File: config.mk
export PLATFORM = ihp-sg13g2
export DESIGN_NAME = matrix_alu_responder_flat
export DESIGN_NICKNAME = d
export VERILOG_FILES = /design/src/rtl/matrix_alu_if.sv /design/src/rtl/matrix_alu_responder.sv /design/src/flat_wrapper.sv
export SDC_FILE = /design/constraint.sdc
export NUM_CORES = 2
export LEC_CHECK = 0
export ABC_CLOCK_PERIOD_IN_PS = 5430
export BUFFER_PORTS_ARGS = -buffer_cell sg13g2_buf_4
export CAP_MARGIN = 20
export CORE_UTILIZATION = 60
export CTS_CLUSTER_SIZE = 6
export DETAILED_ROUTE_END_ITERATION = 8
export PLACE_DENSITY = 0.9
export SLEW_MARGIN = 40
export SYNTH_ARGS = -nofsm -noshare
export SYNTH_HDL_FRONTEND = slang
export SYNTH_SLANG_ARGS = --single-unit
File: constraint.sdc
create_clock -name Clk -period 5.43 [get_ports Clk]
set_clock_uncertainty 0.05 [all_clocks]
set_input_delay 0.543 -clock Clk [delete_from_list [all_inputs] [get_ports Clk]]
set_output_delay 0.543 -clock Clk [all_outputs]
set_load 0.05 [all_outputs]
File: src/rtl/matrix_alu_if.sv
// matrix_alu_if: execution-engine bus into the matrix ALU window
interface matrix_alu_if;
   logic [15:0]  address;
   logic         nRead;
   logic         nWrite;
   logic [255:0] ExeDataOut;
   logic [255:0] MatrixDataOut;
   logic         Busy;
   logic         Complete;
   modport master (output address, nRead, nWrite, ExeDataOut, input MatrixDataOut, Busy, Complete);
   modport slave (input address, nRead, nWrite, ExeDataOut, output MatrixDataOut, Busy, Complete);
endinterface

File: src/rtl/matrix_alu_responder.sv
// matrix_alu_responder: 4x4 matrix add/multiply target in the 16'h2xxx window
// MATRIX_SUB_EN enables lane-wise subtract on unit 2
module matrix_alu_responder #(
   parameter int ELEM_W = 16,
   parameter int DIM = 4,
   parameter logic [3:0] BASE_NIBBLE = 4'h2
) (
   input logic Clk,
   input logic Reset,
   matrix_alu_if.slave bus
);
   localparam int N = DIM * DIM;
   localparam int MW = N * ELEM_W;
   localparam int KW = $clog2(N);
`ifdef MATRIX_SUB_EN
   localparam bit SUB_EN = 1'b1;
`else
   localparam bit SUB_EN = 1'b0;
`endif
   typedef enum logic [1:0] {IDLE, ADD, SUB, MUL} state_t;
   state_t state, next;
   logic [MW-1:0] a, b, r, w, w_next, lane_sum, lane_diff;
   logic [KW-1:0] k;
   logic [ELEM_W-1:0] dot;
   logic [3:0] unit, regsel;
   logic sel, wr, rd, cmd;
   assign unit = bus.address[7:4];
   assign regsel = bus.address[3:0];
   assign sel = bus.address[15:12] == BASE_NIBBLE && (unit == 4'd0 || unit == 4'd1 || (SUB_EN && unit == 4'd2));
   assign wr = sel && !bus.nWrite && state == IDLE;
   assign rd = sel && !bus.nRead && bus.nWrite && regsel == 4'd2;
   assign cmd = wr && regsel == 4'd3;
   assign bus.Busy = state != IDLE;
   always_comb begin
      lane_sum = '0;
      lane_diff = '0;
      for (int i = 0; i < N; i++) begin
         lane_sum[i*ELEM_W +: ELEM_W] = a[i*ELEM_W +: ELEM_W] + b[i*ELEM_W +: ELEM_W];
         lane_diff[i*ELEM_W +: ELEM_W] = a[i*ELEM_W +: ELEM_W] - b[i*ELEM_W +: ELEM_W];
      end
   end
   // one output element per cycle: row k/DIM of A dotted with column k%DIM of B
   always_comb begin
      dot = '0;
      for (int j = 0; j < DIM; j++)
         dot = dot + ELEM_W'(a[ELEM_W*(DIM*(int'(k)/DIM)+j) +: ELEM_W] * b[ELEM_W*(DIM*j+int'(k)%DIM) +: ELEM_W]);
      w_next = w;
      w_next[ELEM_W*int'(k) +: ELEM_W] = dot;
   end
   always_ff @(posedge Clk)
      if (Reset) state <= IDLE;
      else state <= next;
   always_comb begin
      next = state;
      if (state == IDLE)
         next = !cmd ? IDLE : unit == 4'd0 ? MUL : unit == 4'd1 ? ADD : SUB;
      else if (state != MUL || k == KW'(N-1))
         next = IDLE;
   end
   always_ff @(posedge Clk) begin
      if (Reset) begin
         a <= '0;
         b <= '0;
         r <= '0;
         w <= '0;
         k <= '0;
         bus.MatrixDataOut <= '0;
         bus.Complete <= 1'b0;
      end else begin
         if (wr && regsel == 4'd0) a <= bus.ExeDataOut;
         if (wr && regsel == 4'd1) b <= bus.ExeDataOut;
         if (cmd) bus.Complete <= 1'b0;
         if (state == ADD || state == SUB) begin
            r <= state == ADD ? lane_sum : lane_diff;
            bus.Complete <= 1'b1;
         end
         if (state == MUL) begin
            w <= w_next;
            k <= k + 1'b1;
            if (k == KW'(N-1)) begin
               r <= w_next;
               bus.Complete <= 1'b1;
            end
         end
         if (rd) bus.MatrixDataOut <= r;
      end
   end
endmodule

File: src/flat_wrapper.sv
// flat-port wrapper written by rule: the top's interface ports become plain ports
module matrix_alu_responder_flat 
#(
   parameter int ELEM_W = 16,
   parameter int DIM = 4,
   parameter logic [3:0] BASE_NIBBLE = 4'h2
)
  (Clk, Reset, bus_address, bus_nRead, bus_nWrite, bus_ExeDataOut, bus_MatrixDataOut, bus_Busy, bus_Complete);
  matrix_alu_if bus_i ();
  input logic Clk;
  input logic Reset;
  input wire logic [$bits(bus_i.address)-1:0] bus_address;
  input wire logic [$bits(bus_i.nRead)-1:0] bus_nRead;
  input wire logic [$bits(bus_i.nWrite)-1:0] bus_nWrite;
  input wire logic [$bits(bus_i.ExeDataOut)-1:0] bus_ExeDataOut;
  output wire logic [$bits(bus_i.MatrixDataOut)-1:0] bus_MatrixDataOut;
  output wire logic [$bits(bus_i.Busy)-1:0] bus_Busy;
  output wire logic [$bits(bus_i.Complete)-1:0] bus_Complete;
  assign bus_i.address = bus_address;
  assign bus_i.nRead = bus_nRead;
  assign bus_i.nWrite = bus_nWrite;
  assign bus_i.ExeDataOut = bus_ExeDataOut;
  assign bus_MatrixDataOut = bus_i.MatrixDataOut;
  assign bus_Busy = bus_i.Busy;
  assign bus_Complete = bus_i.Complete;
  matrix_alu_responder #(.ELEM_W(ELEM_W), .DIM(DIM), .BASE_NIBBLE(BASE_NIBBLE)) u_core (.Clk(Clk), .Reset(Reset), .bus(bus_i));
endmodule
==> Word level (Yosys, flattened, before mapping) <==
Index checks and enable logic that the tools add are counted.
W data, S select, Z words.
{ "word_totals": {"elab_cells": 108, "ff_bits": 1287, "inputBits": 276, "out_inout_bits": 258} }
{ "classes": {"n_reduce_logical": 19, "mul": 4, "n_eq_ne": 10, "n_mux": 14, "addsub": 43, "n_shift": 10} }
{ "op_table": {"columns": ["op", "count"], "rows": [
  ["$shiftx A256 B32 Y16", 6],
  ["$mux W256", 4],
  ["$add A16 B16 Y16", 19],
  ["$bwmux W256", 1],
  ["$shift A16 B33 Y256 const A", 1],
  ["$shiftx A16 B33 Y256", 1],
  ["$shiftx A256 B7 Y16", 1],
  ["$shiftx A256 B9 Y16", 1],
  ["$sub A16 B16 Y16", 16],
  ["$mul A16 B16 Y16", 4],
  ["$neg A8 Y33", 1],
  ["$eq A4 B2 Y1 const B", 3],
  ["$add A4 B2 Y5 const A", 2],
  ["$add A4 B2 Y5 const B", 2],
  ["$mux W2", 5],
  ["$logic_and A1 B1 Y1", 9],
  ["$eq A4 B1 Y1 const B", 2],
  ["$logic_not A4 Y1", 2],
  ["$add A4 B1 Y5 const B", 1],
  ["$add A3 B2 Y4 const A", 1],
  ["$add A4 B1 Y4 const B", 1],
  ["$eq A2 B2 Y1 const B", 2],
  ["$eq A4 B4 Y1 const B", 1],
  ["$mux W1", 4],
  ["other kinds (6)", 10]
]} }

==> Longest topological paths before layout <==
{ "logic_depth": {"depth_word": 10, "ltp_mapped": 43, "mapped_depth_nobuf": 27} }

==> Worst setup path after synthesis <==
OpenSTA, ideal clock, no wires.
{ "synth_timing": {"path_kind": "register to register", "from": "reg u_core.k[0]", "to": "reg u_core.w[174]", "period_less_slack_ps": 4940, "t_required_ps": 5255, "setup_slack_ps": 490, "t_arrival_ps": 4765, "stages_incl_launch_ff": 40, "setup_time_ps": 125, "path_buffers": 12, "path_cell_list": "dfrbpq_1 buf_8 buf_16 buf_16 mux4_1 buf_8 nand2_2 xor2_1 xor2_1 xnor2_1 xnor2_1 xnor2_1 mux2_1 buf_2 or3_1 a21o_1 buf_2 and3_1 [... 4 more ...] and4_1 nor4_2 xnor2_1 xnor2_1 a22oi_1 buf_4 o21ai_1 buf_4 a221oi_1 nand4_1 o21ai_1 a21oi_2 o21ai_1 xnor2_1 buf_8 buf_16 nand3_1 a21oi_2"} }
{ "synth_between": {"elab_chain_cells": 8, "elab_cells_between_ends": 18, "cone_classes": "add/sub (7); mul (4); shift (6); mux (1)"} }
{ "synth_rtl": {"columns": ["item", "line", "rtl"], "rows": [
  ["from (decl)", "matrix_alu_responder.sv:23", "logic [KW-1:0] k;"],
  ["from (signal assigned)", "matrix_alu_responder.sv:79", "k <= k + 1'b1;"],
  ["$add A3 B2 Y4", "matrix_alu_responder.sv:46", "dot = dot + ELEM_W'(a[ELEM_W*(DIM*(int'(k)/DIM)+j) +: ELEM_W] * b[ELEM_W*(DIM*j+int'(k)%DIM) +: ELEM_W]);"],
  ["$shiftx A256 B32 Y16", "matrix_alu_responder.sv:46", null],
  ["$mul A16 B16 Y16", "matrix_alu_responder.sv:46", null],
  ["$add A16 B16 Y16 (3 in series)", "matrix_alu_responder.sv:46", null],
  ["$shiftx A16 B33 Y256", "matrix_alu_responder.sv:48", "w_next[ELEM_W*int'(k) +: ELEM_W] = dot;"],
  ["$bwmux W256 *", "matrix_alu_responder.sv:48", null],
  ["to (signal assigned)", "matrix_alu_responder.sv:78", "w <= w_next;"],
  ["to (decl)", "matrix_alu_responder.sv:22", "logic [MW-1:0] a, b, r, w, w_next, lane_sum, lane_diff;"]
]} }
Mark *: on every way between the ends. The rest lies on a longest branch, timed or not.
A chain may end at the register's enable or synchronous reset.

==> Worst setup path after layout <==
{ "layout_timing": {"from": "reg u_core.state[0]", "to": "reg u_core.r[127]"} }
{ "layout_between": {"elab_chain_cells": 5, "elab_cells_between_ends": 8, "cone_classes": "eq/ne (3); mux (4); reduce/logical (1)"} }
{ "layout_rtl": {"columns": ["item", "line", "rtl"], "rows": [
  ["from (decl)", "matrix_alu_responder.sv:21", "state_t state, next;"],
  ["from (signal assigned)", "matrix_alu_responder.sv:52", "else state <= next;"],
  ["$eq A2 B1 Y1 or $eq A2 B2 Y1 (tied branches)", "matrix_alu_responder.sv:73, matrix_alu_responder.sv:74", null],
  ["$mux W256 or $logic_or A1 B1 Y1 (tied branches)", "matrix_alu_responder.sv:74, matrix_alu_responder.sv:73", null],
  ["$mux W256", "matrix_alu_responder.sv:73", "if (state == ADD || state == SUB) begin"],
  ["$mux W256", "matrix_alu_responder.sv:80", "if (k == KW'(N-1)) begin"],
  ["$mux W256 *", "matrix_alu_responder.sv:77", "if (state == MUL) begin"],
  ["to (signal assigned)", "matrix_alu_responder.sv:74", "r <= state == ADD ? lane_sum : lane_diff;"],
  ["to (signal assigned)", "matrix_alu_responder.sv:81", "r <= w_next;"],
  ["to (decl)", "matrix_alu_responder.sv:22", null]
]} }
Marked as above.

==> run summary <==
post-synthesis cell type count - 40
setup slack after layout - -0.258 ns
GRT Residual Overflow - 0
overall routed net length - 576000 µm
register area - 62300 µm²
min-delay worst type - in2reg
PortBufs - 529
Metal2 Track Usage GR - 0.445
post-layout minimum cycle time - 5.69 ns
vias in the first global route - 92.5k
Starting Density - 0.606
post-synthesis sequential area ratio - 0.359
hold_buf cts - 0
Die Ht - 573 µm
worst skew pair latency - 0.45 ns
simple-gate portion of the synthesized area - 0.219
total power density per cell area - 117 nW/µm²
post-synth top area share - 0.359
Die X - 573 µm
# fillers - 11.6k
crit-path max FO - 7
top-level port count - 534
CTS root buf - buf_16
worst-path cell with the longest stage delay - a221oi_1
largest cells by area after synthesis - dfrbpq_1, nand2_1, xnor2_1
die area - 328000 µm²
Metal4 Resource Use GR - 0.0867
Pre-Repair DR Iteration Count - 6
Via density - 7.07
Primary FF master, synth - dfrbpq_1
Worst setup SP type - register
share of cells above drive strength 1 - 0.0817
area of the multi-input gates - 96400 µm²
WP buf/inv - 3
most frequent cell after synthesis - nand2_1
Post-Syn Area - 174000 µm²
Crit path max-delay family - compound AO/OA/AOI/OAI gates
unrepaired setup endpoints after global routing - true
Initial DRC Count - 13.6k
gpl congestion - 0.624
largest family of logic cells by synthesized area - simple AND/OR/NAND/NOR gates
clk sinks - 1271
grt peak-use layer - Metal2
CORE AREA - 286000 µm²
Final Hold Viols - 0
Yosys reg bits - 1271
multiplexer share of the synthesized area - 0.0321
overall routing resource usage - 0.207
worst hold margin - 0.228 ns
Slew Limit Fails - 0
Core Util, Final - 0.714
status - finished, violations left
TNS Setup - -11.88 ns
final cell area excluding filler cells - 205000 µm²
Final setup violation count - 94
CTS Buffer Depth - 4
max-fanout violation count - 1
placed insts - 14.5k
detailed placer's ending HPWL - 421000 µm
Area Growth Syn to Fin - 17.8%
Final ANT Viol Nets - 0
Site Rows - 141
Worst Path Arrival - 5.94 ns
Critical Path Max Stage Delay - 0.34 ns
first-pass GRT wire length - 770000 µm
dpl cell area - 189000 µm²
Critical Path RT - 5.68 ns
# Taps - 0
pre-CTS WS - -0.0584 ns
mean post-synth cell area - 13.6 µm²
Pleak - 6720 nW
top cells by count, synth - nand2_1, a21oi_1, buf_1
Most common cell on crit path - o21ai_1
clock-pin slew on the worst setup and hold paths - 0.03 ns
CTS H-tree lvls - 5
wire per inst - 38.5 µm
Layout Nets - 15.2k
Metal3 Use GR - 0.305
Worst Tran Pin Value - 0.864 ns
# DRC - 0
CTS tree - done
Max VDD drop - 0.00466 V
failing checks - fanout limit, setup timing
post-synthesis compound-gate area fraction - 0.162
antenna violations before repair - 5
worst relative slew slack - 0.655
CTS buffer count - 261
overall power - 23.9 mW
fmax - 176 MHz
Max-cap violations - 0
crit path kind - reg2reg
vias - 106k
kind of end point of the critical path - register
Ys Warns - 1
XOR/XNOR share of the synthesized area - 0.139
Syn Inst Count - 12.8k
post-synth top area cell - dfrbpq_1
largest net degree at the start of global routing - 17
post-route insts no fill - 15.0k
Tcrit/Tclk final - 1.05
## sequential cells by signal (all words and copies together), names as in the netlist
name,flops
u_core.bus.MatrixDataOut,256
u_core.r,256
u_core.k,4
u_core.bus.Complete,1
u_core.a,256
u_core.state,2
u_core.b,256
u_core.w,240
## worst min-delay path: stages
cell	delay (ns)
buf_4	0.06
nand2_1	0.03
a21oi_1	0.05
## cells by family after synthesis
logic type	after synthesis
XOR/XNOR	1667
AND/OR/NAND/NOR	4852
buffers and inverters	1880
AO/OA/AOI/OAI	2927
flip-flops	1271
multiplexers	166
other	1
## area by class of cell
type | count | share of cell area
multi-input cells | 9612 | 0.471
flip-flops and latches | 1271 | 0.305
repair buffers | 2287 | 0.112
clock buffers | 273 | 0.0606
tie cells | 1271 | 0.0451
inverters | 246 | 0.00655
diodes | 4 | 0.000106
clock inverters | 1 | 0.0000266
## cell usage in the layout, fill, tap and decap left out, types with 247 or more instances in the layout
master	count
nand2_1	2768
a21oi_1	1753
buf_1	1463
tiehi	1271
xnor2_1	1268
dfrbpq_1	1261
nor2_1	863
o21ai_1	622
buf_4	565
xor2_1	399
buf_16	283
nand3_1	256
inv_1	247
## per-layer routing
layer / part of all wire / wire length, µm / up-vias
Metal5: 0.027 / 15600 / -
Metal4: 0.20 / 116000 / 1039
Metal3: 0.39 / 226000 / 11100
Metal2: 0.38 / 219000 / 47800
Metal1: - / - / 45800
## report_power, final
| part | switching [mW] | internal, mW | total [mW] |
|---|---|---|---|
| Combinational | 0.314 | 0.123 | 0.439 |
| Clock | 3.52 | 7.30 | 10.8 |
| Sequential | 0.00115 | 12.7 | 12.7 |
| Total | 3.83 | 20.1 | 23.9 |
## path summary, 6_finish.rpt
check,from,endpoint,slack [ns],cells past startpoint
worst max register to register,u_core.state[0],u_core.r[127],-0.26,29
worst max-delay path,u_core.state[0],u_core.r[127],-0.26,29
worst min-delay path,bus_ExeDataOut[44],u_core.b[44],0.23,3
worst min register to register,u_core.bus.MatrixDataOut[194],u_core.bus.MatrixDataOut[194],0.25,2
## what timing repair did
item / CTS / global route
resized for setup: 4 / 167
pin swaps: 11 / 184
endpoints found under the setup margin: 78 / 121
cloned: 0 / 0
endpoints found under the hold margin: 0 / 0
setup buffers: 19 / 194
Power figures use the tool's default switching activity.
